==> src/rtl/mips_pkg.sv <==
// Shared definitions for the data-memory access path: access-size
// encodings, the access-unit state enum and the bus-watchdog default.
package mips_pkg;

    localparam logic [1:0] SIZE_BYTE = 2'b00;
    localparam logic [1:0] SIZE_HW   = 2'b01;
    localparam logic [1:0] SIZE_WORD = 2'b11;

    localparam int TIMEOUT_DEF = 256;

    typedef enum logic [1:0] {
        ST_IDLE = 2'd0,
        ST_REQ  = 2'd1,
        ST_DONE = 2'd2
    } state_e;

endpackage

==> src/rtl/mem_access_unit_if.sv <==
// Data-memory bus: one req/ack transaction with word address, byte
// enables and lane-positioned write data. master = access unit side,
// slave = memory side.
interface mem_access_unit_if;

    logic        mem_req_out;
    logic        mem_we_out;
    logic [29:0] mem_addr_out;
    logic [3:0]  mem_be_out;
    logic [31:0] mem_wdata_out;
    logic [31:0] mem_rdata_in;
    logic        mem_ack_in;

    modport master (
        output mem_req_out, mem_we_out, mem_addr_out, mem_be_out, mem_wdata_out,
        input  mem_rdata_in, mem_ack_in
    );

    modport slave (
        input  mem_req_out, mem_we_out, mem_addr_out, mem_be_out, mem_wdata_out,
        output mem_rdata_in, mem_ack_in
    );

endinterface

==> src/rtl/load_align.sv <==
// Load data alignment: picks the addressed byte/halfword lane out of the
// bus word and sign- or zero-extends it to 32 bits.
module load_align (
    input  logic [31:0] rdata,
    input  logic [1:0]  off,
    input  logic [1:0]  size,
    input  logic        zext,
    output logic [31:0] out
);
    import mips_pkg::*;

    logic [7:0]  byte_sel;
    logic [15:0] half_sel;

    // Lane select followed by extension according to the access size
    always_comb begin
        byte_sel = rdata[{off, 3'b000} +: 8];
        half_sel = off[1] ? rdata[31:16] : rdata[15:0];
        case (size)
            SIZE_BYTE: out = {{24{~zext & byte_sel[7]}}, byte_sel};
            SIZE_HW:   out = {{16{~zext & half_sel[15]}}, half_sel};
            default:   out = rdata;
        endcase
    end

endmodule

==> src/rtl/mem_access_unit.sv <==
// Multi-cycle data-memory access unit: accepts a decoded load/store,
// runs one req/ack bus transaction and returns aligned load data, holding
// stall_out while the access is in flight.
// Optional feature: define MEM_TIMEOUT_EN to add a bus watchdog that
// abandons a request after TIMEOUT cycles without acknowledge.
module mem_access_unit #(
    parameter int TIMEOUT = mips_pkg::TIMEOUT_DEF
) (
    input  logic                  clk,
    input  logic                  rst_n,
    input  logic                  re_in,
    input  logic                  we_in,
    input  logic [1:0]            size_in,
    input  logic                  zext_in,
    input  logic [31:0]           addr_in,
    input  logic [31:0]           wdata_in,
    mem_access_unit_if.master     bus,
    output logic [31:0]           rdata_out,
    output logic                  stall_out,
    output logic                  wb_kill_out,
    output logic                  err_align_out,
    output logic                  err_bus_out
);
    import mips_pkg::*;

    state_e      state_q, state_d;
    logic        req_q, req_d;
    logic        we_q, we_d;
    logic [29:0] addr_q, addr_d;
    logic [1:0]  off_q, off_d;
    logic [1:0]  size_q, size_d;
    logic        zext_q, zext_d;
    logic        ld_q, ld_d;
    logic [3:0]  be_q, be_d;
    logic [31:0] wdata_q, wdata_d;
    logic [31:0] rbuf_q, rbuf_d;

    logic        access;
    logic        legal;
    logic [3:0]  be_new;
    logic [31:0] wdata_new;
    logic [31:0] aligned;
    logic        timeout_hit;
    logic        to_kill;

    // Legality check and store lane generation for the presented access
    always_comb begin
        access    = re_in | we_in;
        legal     = 1'b0;
        be_new    = 4'b0000;
        wdata_new = wdata_in;
        case (size_in)
            SIZE_BYTE: begin
                legal     = 1'b1;
                be_new    = 4'b0001 << addr_in[1:0];
                wdata_new = {4{wdata_in[7:0]}};
            end
            SIZE_HW: begin
                legal     = ~addr_in[0];
                be_new    = addr_in[1] ? 4'b1100 : 4'b0011;
                wdata_new = {2{wdata_in[15:0]}};
            end
            SIZE_WORD: begin
                legal     = (addr_in[1:0] == 2'b00);
                be_new    = 4'b1111;
                wdata_new = wdata_in;
            end
            default: legal = 1'b0;
        endcase
    end

`ifdef MEM_TIMEOUT_EN
    localparam int CNT_W = $clog2(TIMEOUT + 1);

    logic [CNT_W-1:0] cnt_q, cnt_d;
    logic             to_q, to_d;

    // Watchdog: counts ack-less REQ cycles, zero whenever not in REQ
    always_comb begin
        cnt_d       = cnt_q;
        to_d        = to_q;
        timeout_hit = (state_q == ST_REQ) && !bus.mem_ack_in &&
                      (cnt_q == CNT_W'(TIMEOUT - 1));
        if (state_q != ST_REQ)
            cnt_d = '0;
        else if (!bus.mem_ack_in)
            cnt_d = cnt_q + 1'b1;
        if (state_q == ST_IDLE)
            to_d = 1'b0;
        else if (timeout_hit)
            to_d = 1'b1;
    end

    // Watchdog registers
    always_ff @(posedge clk or negedge rst_n) begin
        if (!rst_n) begin
            cnt_q <= '0;
            to_q  <= 1'b0;
        end else begin
            cnt_q <= cnt_d;
            to_q  <= to_d;
        end
    end

    assign err_bus_out = timeout_hit;
    assign to_kill     = to_q;
`else
    logic unused_timeout;
    assign unused_timeout = ^32'(TIMEOUT);
    assign timeout_hit    = 1'b0;
    assign err_bus_out    = 1'b0;
    assign to_kill        = 1'b0;
`endif

    load_align u_load_align (
        .rdata (rbuf_q),
        .off   (off_q),
        .size  (size_q),
        .zext  (zext_q),
        .out   (aligned)
    );

    // FSM next state, captured transaction fields and pipeline control
    always_comb begin
        state_d       = state_q;
        req_d         = req_q;
        we_d          = we_q;
        addr_d        = addr_q;
        off_d         = off_q;
        size_d        = size_q;
        zext_d        = zext_q;
        ld_d          = ld_q;
        be_d          = be_q;
        wdata_d       = wdata_q;
        rbuf_d        = rbuf_q;
        stall_out     = 1'b0;
        wb_kill_out   = 1'b0;
        err_align_out = 1'b0;
        case (state_q)
            ST_IDLE: begin
                if (access && legal) begin
                    // we_in takes priority: a store with re_in also set is a store
                    stall_out = 1'b1;
                    state_d   = ST_REQ;
                    req_d     = 1'b1;
                    we_d      = we_in;
                    ld_d      = ~we_in;
                    addr_d    = addr_in[31:2];
                    off_d     = addr_in[1:0];
                    size_d    = size_in;
                    zext_d    = zext_in;
                    be_d      = be_new;
                    wdata_d   = wdata_new;
                end else if (access) begin
                    err_align_out = 1'b1;
                    wb_kill_out   = 1'b1;
                end
            end
            ST_REQ: begin
                stall_out   = 1'b1;
                wb_kill_out = 1'b1;
                if (bus.mem_ack_in) begin
                    req_d   = 1'b0;
                    rbuf_d  = bus.mem_rdata_in;
                    state_d = ST_DONE;
                end else if (timeout_hit) begin
                    req_d   = 1'b0;
                    ld_d    = 1'b0;
                    state_d = ST_DONE;
                end
            end
            ST_DONE: begin
                wb_kill_out = to_kill;
                state_d     = ST_IDLE;
            end
            default: state_d = ST_IDLE;
        endcase
        rdata_out = ((state_q == ST_DONE) && ld_q) ? aligned : 32'h0;
    end

    // State and bus-output registers; reset aborts any transaction
    always_ff @(posedge clk or negedge rst_n) begin
        if (!rst_n) begin
            state_q <= ST_IDLE;
            req_q   <= 1'b0;
            we_q    <= 1'b0;
            addr_q  <= '0;
            off_q   <= '0;
            size_q  <= '0;
            zext_q  <= 1'b0;
            ld_q    <= 1'b0;
            be_q    <= '0;
            wdata_q <= '0;
            rbuf_q  <= '0;
        end else begin
            state_q <= state_d;
            req_q   <= req_d;
            we_q    <= we_d;
            addr_q  <= addr_d;
            off_q   <= off_d;
            size_q  <= size_d;
            zext_q  <= zext_d;
            ld_q    <= ld_d;
            be_q    <= be_d;
            wdata_q <= wdata_d;
            rbuf_q  <= rbuf_d;
        end
    end

    assign bus.mem_req_out   = req_q;
    assign bus.mem_we_out    = we_q;
    assign bus.mem_addr_out  = addr_q;
    assign bus.mem_be_out    = be_q;
    assign bus.mem_wdata_out = wdata_q;

endmodule

==> src/flat_wrapper.sv <==
// flat-port wrapper written by rule: the top's interface ports become plain ports
module mem_access_unit_flat import mips_pkg::*;
#(
    parameter int TIMEOUT = mips_pkg::TIMEOUT_DEF
)
  (clk, rst_n, re_in, we_in, size_in, zext_in, addr_in, wdata_in, rdata_out, stall_out, wb_kill_out, err_align_out, err_bus_out, bus_mem_req_out, bus_mem_we_out, bus_mem_addr_out, bus_mem_be_out, bus_mem_wdata_out, bus_mem_rdata_in, bus_mem_ack_in);
  mem_access_unit_if bus_i ();
  input  logic clk;
  input  logic rst_n;
  input  logic re_in;
  input  logic we_in;
  input  logic [1:0] size_in;
  input  logic zext_in;
  input  logic [31:0] addr_in;
  input  logic [31:0] wdata_in;
  output logic [31:0] rdata_out;
  output logic stall_out;
  output logic wb_kill_out;
  output logic err_align_out;
  output logic err_bus_out;
  output wire logic [$bits(bus_i.mem_req_out)-1:0] bus_mem_req_out;
  output wire logic [$bits(bus_i.mem_we_out)-1:0] bus_mem_we_out;
  output wire logic [$bits(bus_i.mem_addr_out)-1:0] bus_mem_addr_out;
  output wire logic [$bits(bus_i.mem_be_out)-1:0] bus_mem_be_out;
  output wire logic [$bits(bus_i.mem_wdata_out)-1:0] bus_mem_wdata_out;
  input wire logic [$bits(bus_i.mem_rdata_in)-1:0] bus_mem_rdata_in;
  input wire logic [$bits(bus_i.mem_ack_in)-1:0] bus_mem_ack_in;
  assign bus_mem_req_out = bus_i.mem_req_out;
  assign bus_mem_we_out = bus_i.mem_we_out;
  assign bus_mem_addr_out = bus_i.mem_addr_out;
  assign bus_mem_be_out = bus_i.mem_be_out;
  assign bus_mem_wdata_out = bus_i.mem_wdata_out;
  assign bus_i.mem_rdata_in = bus_mem_rdata_in;
  assign bus_i.mem_ack_in = bus_mem_ack_in;
  mem_access_unit #(.TIMEOUT(TIMEOUT)) u_core (.clk(clk), .rst_n(rst_n), .re_in(re_in), .we_in(we_in), .size_in(size_in), .zext_in(zext_in), .addr_in(addr_in), .wdata_in(wdata_in), .bus(bus_i), .rdata_out(rdata_out), .stall_out(stall_out), .wb_kill_out(wb_kill_out), .err_align_out(err_align_out), .err_bus_out(err_bus_out));
endmodule
==> config.mk <==
export PLATFORM = asap7
export DESIGN_NAME = mem_access_unit_flat
export DESIGN_NICKNAME = d
export VERILOG_FILES = /design/src/rtl/mips_pkg.sv /design/src/rtl/mem_access_unit_if.sv /design/src/rtl/load_align.sv /design/src/rtl/mem_access_unit.sv /design/src/flat_wrapper.sv
export SDC_FILE = /design/constraint.sdc
export NUM_CORES = 1
export LEC_CHECK = 0
export CORE_UTILIZATION = 45
export CORNER = TC
export CTS_CLUSTER_DIAMETER = 25
export CTS_CLUSTER_SIZE = 24
export DETAILED_ROUTE_END_ITERATION = 10
export DONT_BUFFER_PORTS = 1
export PLACE_DENSITY = 0.6
export SYNTH_ARGS = -nofsm -noshare
export SYNTH_HDL_FRONTEND = slang
export SYNTH_HIERARCHICAL = 1
export SYNTH_MINIMUM_KEEP_SIZE = 0
export SYNTH_SLANG_ARGS = --single-unit
==> constraint.sdc <==
# times in ps, capacitances in fF
create_clock -name clk -period 395 [get_ports clk]
set_clock_uncertainty 20 [all_clocks]
set_input_delay 39.5 -clock clk [delete_from_list [all_inputs] [get_ports clk]]
set_output_delay 39.5 -clock clk [all_outputs]
set_load 2 [all_outputs]
==> qor.csv, run 1 <==
stage;metric;value;unit
place;port_buffers;0;
hold_path;min_to;u_core/bus.mem_wdata_out[22];
synthesis;ys_seq_area_share;44.4;%
detailed_routing;ant_nets;0;
clock_network;clock_path_buffers;2;
sta;relSlewSlack;55.3;%
die;die_area;266;um2
die;core_area;200;um2
detailed_routing;drc_errors;0;
critical_path;path_cells;INVx2 > BUFx6f > AND2x4 > AO21x1 > AO32x2 > BUFx6f > OA21x2 > AND2x4;
global_routing;grt_pass1_vias;7053;
critical_path;worstPathArrival;332;ps
hold_path;whs_path_depth;3;
clock_network;cts_tree;built;
clock_network;cts-root-buf;BUFx4;
critical_path;crit_path_start_kind;register;
sta;holdWs;3.75;ps
hold_path;min-delay-path-class;input port to register;
global_routing;grt-ovfl-total;0;
detailed_routing;drt-total-wl;2410;um
cells_and_area;design_area;116;um2
clock_network;clk_pin_slew;33;ps
place;postPlaceCellArea;95.9;um2
die;die_h;16.3;um
place;post-place-cells;861;
synthesis;synth.avg_cell_area;0.132;um2
cells_and_area;finalNetCount;1101;
power;p_leak;88.4;nW
run_status;run_status;finished clean;
critical_path;end_kind;output pin;
flow_run;maxCapViolations;0;
cells_and_area;instances_no_fill;1106;
global_routing;grtUsageTotal;10.6;%
clock_network;cts_sinks;108;
critical_path;cp_slowest_cell;DFFASRHQNx1;
power;ir_drop;4560;uV
detailed_routing;routed_via_density;7.09;
die;boundaryPins;208;
sta;fin_crit_sh;99.0;%
place;place.gp.congestion;0.603;
power;p_total;1.79;mW
sta;tns;0;ps
die;rows;52;
sta;worst_pin_slew;143;ps
synthesis;ys_types;32;
sta;grt_setup_unrepaired;yes;
sta;finalHoldViolCount;0;
synthesis;synth_area;92.3;um2
detailed_routing;vias;7841;
cells_and_area;drive_above_1_share;47.6;%
detailed_routing;first_pass_iters;4;
hold_path;worstHoldStart;wdata_in[6];
synthesis;ys_warn_count;34;
sta;maxSlewViolCount;0;
cells_and_area;syn2layout_area_growth;26.0;%
detailed_routing;wl_per_cell;2.18;um
sta;setup_slack;3.93;ps
critical_path;ff2ff_setup_slack;70;ps
die;start_util;46.1;%
synthesis;ys_seq_elements;108;
critical_path;critPathRequiredTime;336;ps
critical_path;worstSetupPathType;register to output pin;
global_routing;grt_start_max_net_pins;109;
cells_and_area;utilization;58.1;%
critical_path;crit_fanout;8;
place;place_hpwl;1610;um
critical_path;rr_endpoint;u_core/rbuf_q[21];
place;post-place-ws;50.7;ps
clock_network;numCtsBuffers;9;
sta;post-route-min-period;391;ps
critical_path;reg2reg_from;u_core/state_q[0];
detailed_routing;drtIter0Drc;191;
sta;setup_viol;0;
clock_network;clock_latency;67;ps
critical_path;max_stage_delay;63;ps
global_routing;grt_pass1_wl;3630;um
power;p_per_area;15400;nW/um2
clock_network;h-tree-depth;3;
cells_and_area;antenna_cells;0;
sta;fmax;2.56;GHz
critical_path;reg2regPathDepth;6;
die;die_w;16.3;um
synthesis;synthesis.instances;697;
==> worst max-delay path: cells and delay by family, from the launching register on <==
| kind | cells | cell delay (ps) |
|---|---|---|
| AOI/OAI and AO/OA | 3 | 100 |
| DFF | 1 | 63 |
| buffers and inverters | 3 | 62 |
| and+or+nand+nor | 2 | 37 |
==> logic make-up after synthesis <==
| logic type | synth area share [%] |
|---|---|
| AOI/OAI and AO/OA | 23.6 |
| and+or+nand+nor | 20.1 |
| buffers and inverters | 11.8 |
| DFF | 44.4 |
| other | 0.0948 |
==> Yosys cell counts <==
cell / number / area share, %
AND2x2: 83 / 7.9
AND2x4: 1 / 0.16
AND3x1: 2 / 0.19
AND3x4: 1 / 0.22
AO21x1: 70 / 6.6
AO21x2: 8 / 0.88
AO222x2: 14 / 2.7
AO32x1: 2 / 0.25
AO32x2: 1 / 0.14
AOI21x1: 2 / 0.25
AOI22x1: 1 / 0.16
BUFx2: 37 / 2.9
BUFx3: 6 / 0.57
BUFx4f: 2 / 0.25
BUFx6f: 13 / 2.1
DFFASRHQNx1: 108 / 44
INVx1: 122 / 5.8
INVx2: 4 / 0.25
NAND2x1: 10 / 0.95
NOR2x1: 13 / 1.2
NOR3x2: 1 / 0.32
OA211x2: 9 / 1.1
OA21x2: 89 / 9.8
OA22x2: 1 / 0.16
OAI21x1: 12 / 1.5
OR2x2: 2 / 0.19
OR3x1: 9 / 0.85
OR3x2: 1 / 0.11
OR4x1: 61 / 6.7
OR5x1: 10 / 1.3
TIEHIx1: 1 / 0.047
TIELOx1: 1 / 0.047
==> worst max-delay path by stage <==
stage,startpoint,to,slack (ps),cells after the start
floorplan,u_core/off_q[1],rdata_out[13],73,7
global placement,u_core/off_q[1],rdata_out[9],56,7
detailed placement,u_core/off_q[1],rdata_out[13],51,7
CTS,u_core/off_q[1],rdata_out[24],0.9,8
global route,u_core/off_q[1],rdata_out[30],-5,8
finish,u_core/off_q[1],rdata_out[30],4,8
==> power by group <==
group / leakage [nW] / internal [mW] / total (mW) / switching (mW)
sequential: 19.5 / 0.553 / 0.611 / 0.0580
clock: 2.21 / 0.0667 / 0.183 / 0.116
combinational: 66.6 / 0.470 / 0.993 / 0.523
==> repair_timing <==
item	4_1_cts	5_1_grt
endpoints found under the setup margin	25	32
hold endpoints to repair	202	69
pin swaps	1	8
setup buffers	2	0
cloned	1	0
hold buffers	177	48
==> metal layers <==
| metal | routed length (um) | up-vias | track usage, % |
|---|---|---|---|
| M7 | 0 | - | 0 |
| M6 | 0 | 0 | 0 |
| M1 | - | 2836 | - |
| M4 | 335 | 155 | 4.33 |
| M5 | 158 | 0 | 4.71 |
| M2 | 824 | 4160 | 23.7 |
| M3 | 1090 | 690 | 19.8 |
==> placed cells by master (no fill, tap or decap), drive strengths merged <==
cell       Yosys  routed
AOI21          2       2
DFFASRHQN    108     108
AO222         14      14
OR4           61      61
NOR2          13      13
INV          126     130
BUF           58     250
OA211          9       9
OA22           1       1
OR2            2       2
OA21          89      89
AND3           3       3
OR3           10      10
AND2          84      84
TIELO          1       1
AOI22          1       1
AO21          78      78
TIEHI          1     108
AO32           3       4
OAI21         12      12
NOR3           1       1
NAND2         10      10
OR5           10      10
CKINVDC        0       1
==> state kept, by name, indices dropped and copies added, names as in the netlist, 2 cells and up <==
name	count
u_core/bus.mem_addr_out	30
u_core/bus.mem_wdata_out	32
u_core/bus.mem_be_out	4
u_core/rbuf_q	32
u_core/off_q	2
u_core/size_q	2
u_core/state_q	2
==> cell type report <==
type | instances | area, um2
clock buffer | 11 | 1.27
clock inverter | 5 | 0.744
fill | 1075 | 83.8
inverter | 126 | 5.60
multi-input combinational | 404 | 41.4
sequential | 108 | 40.9
tap | 104 | 3.03
tie | 109 | 4.77
timing repair buffer | 239 | 18.6
No activity file was read; power rests on OpenSTA's default activity.
==> run 2: changes to the inputs <==
--- a/constraint.sdc
+++ b/constraint.sdc
@@ -4,3 +4,3 @@
 set_input_delay 39.5 -clock clk [delete_from_list [all_inputs] [get_ports clk]]
 set_output_delay 39.5 -clock clk [all_outputs]
-set_load 2 [all_outputs]
+set_load 0.5 [all_outputs]
==> run 2 against run 1 <==
The flow now finishes with violations (slew limit). Clock power hardly changed. Sequential share of layout area grew 0.75 points. Utilization decreased by 1.2 points. Sequential power barely moved. Routed wire length down 0.66%. First-iteration DRC count fell by 2.1%. Largest cell class is now sequential cells.
==> qor.csv, run 2 (synthesized netlist as in run 1, its figures left out) <==
stage;metric;value;unit;change
hold_path;worstHoldStart;size_in[0];;was wdata_in[6]
critical_path;cp_top_family;compound AO/OA/AOI/OAI gates;;unchanged
global_routing;grt-ovfl-total;0;;unchanged
critical_path;ff2ff_setup_slack;59;ps;was 70 ps
flow_run;maxCapViolations;0;;unchanged
critical_path;reg2regPathDepth;6;;unchanged
run_status;run_status;complete, but fails checks;;was finished clean
critical_path;crit_fanout;8;;unchanged
cells_and_area;antenna_cells;0;;unchanged
critical_path;crit_top_cell;BUFx6f;;
sta;setup_viol;0;;unchanged
global_routing;grt_pass1_wl;3610;um;was 3630 um
sta;post-route-min-period;388;ps;was 391 ps
critical_path;reg2reg_from;u_core/state_q[0];;unchanged
die;die_w;16.3;um;unchanged
place;postPlaceCellArea;95.8;um2;was 95.9 um2
power;ir_drop;5200;uV;was 4560 uV
sta;maxSlewViolCount;38;;was 0
cells_and_area;instances_no_fill;1094;;was 1106
global_routing;grt_pass1_vias;7039;;was 7053
sta;grt_setup_unrepaired;yes;;unchanged
power;swShare;36.0;%;was 39.0%
power;seqPwrFrac;36.5;%;was 34.2%
hold_path;min_to;u_core/bus.mem_wdata_out[27];;was u_core/bus.mem_wdata_out[22]
power;p_per_area;14700;nW/um2;was 15400 nW/um2
sta;holdWs;3.25;ps;was 3.75 ps
clock_network;clock_latency;66;ps;was 67 ps
critical_path;cp_slowest_cell;DFFASRHQNx1;;unchanged
sta;fmax;2.58;GHz;was 2.56 GHz
power;p_leak;84.5;nW;was 88.4 nW
detailed_routing;first_pass_iters;4;;unchanged
clock_network;numCtsBuffers;9;;unchanged
die;core_area;200;um2;unchanged
critical_path;crit_path_start_kind;register;;unchanged
detailed_routing;ant_nets;0;;unchanged
sta;tns;0;ps;unchanged
clock_network;h-tree-depth;3;;unchanged
detailed_routing;vias;7643;;was 7841
die;start_util;46.1;%;unchanged
sta;fin_crit_sh;98.2;%;was 99.0%
die;rows;52;;unchanged
cells_and_area;finalNetCount;1089;;was 1101
critical_path;path_cells;INVx2 > BUFx6f > AND2x4 > AO21x1 > AO32x2 > BUFx6f > OA21x2 > AND2x2;;was INVx2 > BUFx6f > AND2x4 > AO21x1 > AO32x2 > BUFx6f > OA21x2 > AND2x4
hold_path;min-delay-path-class;input port to register;;unchanged
critical_path;end_kind;output pin;;unchanged
hold_path;whs_path_depth;4;;was 3
critical_path;cp_num_buf_inv;3;;unchanged
cells_and_area;syn2layout_area_growth;23.4;%;was 26.0%
run_status;violations;slew limit;;
critical_path;max_stage_delay;62;ps;was 63 ps
cells_and_area;nFillCells;1066;;was 1075
place;post-place-cells;862;;was 861
detailed_routing;drt-total-wl;2390;um;was 2410 um
detailed_routing;routed_via_density;6.99;;was 7.09
power;clkPwrFrac;11.0;%;was 10.2%
cells_and_area;most-common-layout-cells;BUFx2 (212), INVx1 (120), DFFASRHQNx1 (108), TIEHIx1 (108), OA21x2 (89);;was BUFx2 (223), INVx1 (120), DFFASRHQNx1 (108), TIEHIx1 (108), OA21x2 (89)
clock_network;cts_sinks;108;;unchanged
power;power_frac_comb;52.5;%;was 55.6%
critical_path;worstSetupPathType;register to output pin;;unchanged
place;port_buffers;0;;unchanged
cells_and_area;drive_above_1_share;46.8;%;was 47.6%
detailed_routing;wl_per_cell;2.19;um;was 2.18 um
cells_and_area;design_area;114;um2;was 116 um2
critical_path;worstPathArrival;328;ps;was 332 ps
critical_path;critPathRequiredTime;336;ps;about the same
cells_and_area;final_common_cell;BUFx2;;unchanged
cells_and_area;utilization;56.9;%;was 58.1%
power;p_int;1.07;mW;was 1.09 mW
detailed_routing;drc_errors;0;;unchanged
global_routing;grtUsageTotal;10.6;%;about the same
place;place.gp.congestion;0.606;;was 0.603
sta;worst_pin_slew;354;ps;was 143 ps
clock_network;cts-root-buf;BUFx4;;unchanged
clock_network;cts_tree;built;;unchanged
global_routing;grt_start_max_net_pins;109;;unchanged
sta;relSlewSlack;-10.6;%;was 55.3%
clock_network;clk_pin_slew;30;ps;was 33 ps
clock_network;clock_path_buffers;2;;unchanged
detailed_routing;drtIter0Drc;187;;was 191
place;place_hpwl;1610;um;about the same
sta;finalHoldViolCount;0;;unchanged
die;die_area;266;um2;unchanged
die;boundaryPins;208;;unchanged
power;p_sw;0.604;mW;was 0.697 mW
die;die_h;16.3;um;unchanged
critical_path;rr_endpoint;u_core/bus.mem_wdata_out[31];;was u_core/rbuf_q[21]
## run 2: changes by cell type in the layout (fill, tap and decap cells not counted), moves of 2 or more
cell | before | now
AND2x2 | 69 | 83
BUFx3 | 6 | 11
BUFx6f | 7 | 3
BUFx8 | 4 | 6
AND2x4 | 15 | 1
BUFx2 | 223 | 212
## run 2: worst min-delay path, stage by stage
cell,delay (ps)
OA211x2,23
OR5x1,20
BUFx2,18
OAI21x1,7
## run 2: what timing repair did
| action | CTS | global route |
|---|---|---|
| endpoints found under the hold margin | 199 | 34 |
| setup endpoints to repair | 25 | 24 |
| setup buffers | 2 | 0 |
| gates cloned | 1 | 0 |
| hold buffers | 178 | 35 |
| pin swaps | 1 | 1 |
## run 2: area by class of cell
type / instances / area [um2] / area share (%)
Tie cell: 109 / 4.77 / 4.19
Sequential cell: 108 / 40.9 / 35.9
Clock inverter: 2 / 0.190 / 0.166
Tap cell: 104 / 3.03 / 2.66
Inverter: 126 / 5.60 / 4.91
Clock buffer: 14 / 1.69 / 1.48
Timing Repair Buffer: 227 / 17.1 / 15.0
Multi-Input combinational cell: 404 / 40.6 / 35.6
## run 2: worst max path at each step
stage          slack (ps)  depth (start not counted)             to             from
2_1_floorplan          77                          7  rdata_out[13]  u_core/off_q[1]
3_3_place_gp           59                          7   rdata_out[9]  u_core/off_q[1]
3_5_place_dp           54                          7   rdata_out[8]  u_core/off_q[1]
4_1_cts                 5                          8  rdata_out[24]  u_core/off_q[1]
5_1_grt                -3                          8  rdata_out[16]  u_core/off_q[1]
6_report                7                          8  rdata_out[24]  u_core/off_q[1]
## run 2: routing by layer
| layer | GRT usage (%) | up-vias | wire, um |
|---|---|---|---|
| M6 | 0 | 0 | 0 |
| M2 | 24.0 | 4086 | 863 |
| M7 | 0 | - | 0 |
| M5 | 4.46 | 0 | 151 |
| M4 | 3.76 | 145 | 295 |
| M1 | - | 2812 | - |
| M3 | 20.0 | 600 | 1080 |
## run 2: stage by stage
step                setup WS (ps)  power [mW]
CTS                          5.20        1.66
floorplan                    76.6        1.33
detailed placement           53.6        1.39
global placement             59.2        1.38
finish                       7.23        1.68
global route                -2.84        1.74
## run 2: power by group through the flow
stage / Sequential [mW] / Clock, mW / Combinational (mW)
after floorplan: 0.612 / 0 / 0.722
after global placement: 0.622 / 0 / 0.763
after CTS: 0.612 / 0.187 / 0.865
after detailed placement: 0.623 / 0 / 0.772
after global routing: 0.620 / 0.196 / 0.923
final: 0.612 / 0.185 / 0.881
==> run 3: changes to the inputs <==
CTS_BUF_LIST = BUFx8_ASAP7_75t_R   (was unset)
==> run 3 against run 2 <==
The run now ends clean. Flip-flop and latch count unchanged. Combinational power is 6.2% lower. Sequential power is essentially flat. Cell count shrank 8.0%. Critical path type unchanged. Register-to-register slack improved by 26 ps. Total power shrank 0.95%. Routed wire length is 3.5% lower. Maximum frequency grew 0.34%. Count of clock-buffer cells in the layout decreased by 1. Critical path depth did not move.
==> qor.csv, run 3 (synthesized netlist as in run 1, its figures left out) <==
stage;metric;value;unit;change
run_status;run_status;finished clean;;was complete, but fails checks
critical_path;cp_slowest_cell;DFFASRHQNx1;;unchanged
critical_path;critPathRequiredTime;336;ps;about the same
detailed_routing;ant_nets;0;;unchanged
die;die_area;266;um2;unchanged
critical_path;end_kind;output pin;;unchanged
detailed_routing;vias;7292;;was 7643
detailed_routing;drtIter0Drc;166;;was 187
clock_network;cts_tree;built;;unchanged
detailed_routing;first_pass_iters;4;;unchanged
cells_and_area;final_common_cell;BUFx2;;unchanged
critical_path;path_cells;INVx1 > BUFx6f > AND2x4 > AO21x1 > AO32x2 > BUFx6f > OA21x2 > AND2x2;;was INVx2 > BUFx6f > AND2x4 > AO21x1 > AO32x2 > BUFx6f > OA21x2 > AND2x2
clock_network;h-tree-depth;3;;unchanged
die;start_util;46.1;%;unchanged
detailed_routing;drc_errors;0;;unchanged
critical_path;worstSetupPathType;register to output pin;;unchanged
critical_path;max_stage_delay;55;ps;was 62 ps
power;p_leak;76.5;nW;was 84.5 nW
clock_network;numCtsBuffers;9;;unchanged
critical_path;cp_num_buf_inv;3;;unchanged
power;p_per_area;15400;nW/um2;was 14700 nW/um2
clock_network;cts-root-buf;BUFx8;;was BUFx4
global_routing;grt_pass1_vias;6653;;was 7039
power;ir_drop;4750;uV;was 5200 uV
critical_path;crit_path_start_kind;register;;unchanged
critical_path;worstPathArrival;327;ps;was 328 ps
cells_and_area;multi_input_area;40.5;um2;was 40.6 um2
detailed_routing;drt-total-wl;2310;um;was 2390 um
sta;maxSlewViolCount;0;;was 38
place;place_hpwl;1610;um;unchanged
sta;fin_crit_sh;97.8;%;was 98.2%
flow_run;maxCapViolations;0;;unchanged
sta;setup_slack;8.52;ps;was 7.23 ps
critical_path;crit_fanout;10;;was 8
clock_network;clock_latency;55;ps;was 66 ps
global_routing;grtUsageTotal;10.4;%;was 10.6%
global_routing;grt-ovfl-total;0;;unchanged
cells_and_area;utilization;53.9;%;was 56.9%
place;place.gp.congestion;0.606;;unchanged
place;postPlaceCellArea;95.8;um2;unchanged
place;post-place-ws;53.6;ps;unchanged
die;core_area;200;um2;unchanged
cells_and_area;drive_above_1_share;41.2;%;was 46.8%
cells_and_area;nFillCells;1075;;was 1066
detailed_routing;routed_via_density;7.25;;was 6.99
clock_network;clock_path_buffers;2;;unchanged
detailed_routing;wl_per_cell;2.30;um;was 2.19 um
global_routing;grt_start_max_net_pins;105;;was 109
cells_and_area;syn2layout_area_growth;16.9;%;was 23.4%
sta;relSlewSlack;14.5;%;was -10.6%
sta;worst_pin_slew;274;ps;was 354 ps
clock_network;clk_pin_slew;21;ps;was 30 ps
sta;holdWs;1.24;ps;was 3.25 ps
critical_path;cp_top_family;compound AO/OA/AOI/OAI gates;;unchanged
sta;finalHoldViolCount;0;;unchanged
sta;fmax;2.59;GHz;was 2.58 GHz
die;die_h;16.3;um;unchanged
global_routing;grt_pass1_wl;3530;um;was 3610 um
cells_and_area;regArea;40.9;um2;unchanged
cells_and_area;most-common-layout-cells;BUFx2 (125), INVx1 (122), DFFASRHQNx1 (108), TIEHIx1 (108), OA21x2 (89);;was BUFx2 (212), INVx1 (120), DFFASRHQNx1 (108), TIEHIx1 (108), OA21x2 (89)
cells_and_area;antenna_cells;0;;unchanged
sta;tns;0;ps;unchanged
critical_path;crit_top_cell;BUFx6f;;unchanged
die;rows;52;;unchanged
cells_and_area;design_area;108;um2;was 114 um2
sta;setup_viol;0;;unchanged
sta;grt_setup_unrepaired;no;;was yes
cells_and_area;finalNetCount;1001;;was 1089
die;boundaryPins;208;;unchanged
sta;post-route-min-period;386;ps;was 388 ps
place;port_buffers;0;;unchanged
die;die_w;16.3;um;unchanged
hold_path;min-delay-path-class;input port to asynchronous set/reset pin;;was input port to register
clock_network;cts_sinks;108;;unchanged
run 3: changes by cell type in the layout (fill, tap and decap cells not counted), moves of 2 or more:
| cell | previous run | this run |
|---|---|---|
| BUFx8 | 6 | 14 |
| INVx1 | 120 | 122 |
| BUFx2 | 212 | 125 |
| BUFx4 | 9 | 0 |
run 3: worst min-delay path: stages:
cell	delay, ps
BUFx2	13
BUFx2	16
BUFx8	36
run 3: layer usage:
| layer | track usage, % | wire, um | vias to the layer above |
|---|---|---|---|
| M1 | - | - | 2636 |
| M2 | 24.1 | 850 | 3909 |
| M3 | 19.2 | 1020 | 605 |
| M4 | 3.73 | 280 | 142 |
| M5 | 4.49 | 160 | 0 |
| M6 | 0 | 0 | 0 |
| M7 | 0 | 0 | - |
run 3: layout make-up:
| class | instances | share of cell area (%) |
|---|---|---|
| clock buffer | 13 | 2.11 |
| clock inverter | 3 | 0.216 |
| inverter | 126 | 5.17 |
| multi-input combinational | 404 | 37.5 |
| sequential | 108 | 37.9 |
| tap | 104 | 2.81 |
| tie | 109 | 4.42 |
| timing repair buffer | 139 | 9.82 |
run 3: final timing paths:
path / start / end / slack (ps) / depth (start not counted)
max: u_core/off_q[1] / rdata_out[24] / 9 / 8
min: rst_n / u_core/rbuf_q[16] / 1 / 3
max reg2reg: u_core/state_q[0] / u_core/bus.mem_addr_out[21] / 86 / 4
min reg2reg: u_core/bus.mem_wdata_out[27] / u_core/bus.mem_wdata_out[27] / 37 / 1
max in group asynchronous: rst_n / u_core/bus.mem_wdata_out[23] / 266 / 3
min in group clk: size_in[0] / u_core/bus.mem_wdata_out[31] / 2 / 3
run 3: per-stage QoR:
stage,power (mW),cells
final,1.66,1006
after global routing,1.72,1006
after CTS,1.66,1002
after detailed placement,1.39,862
after global placement,1.38,862
after floorplan,1.33,804
run 3: power by group:
part	internal (mW)	switching [mW]
Clock	0.115	0.108
Combinational	0.400	0.425
Sequential	0.556	0.0575
Total	1.07	0.591
run 3: repair_timing:
action	4_1_cts	5_1_grt
endpoints found under the setup margin	7	20
setup buffers	0	1
cloned	1	0
hold endpoints to repair	195	3
pin swaps	1	1
hold buffers	123	3
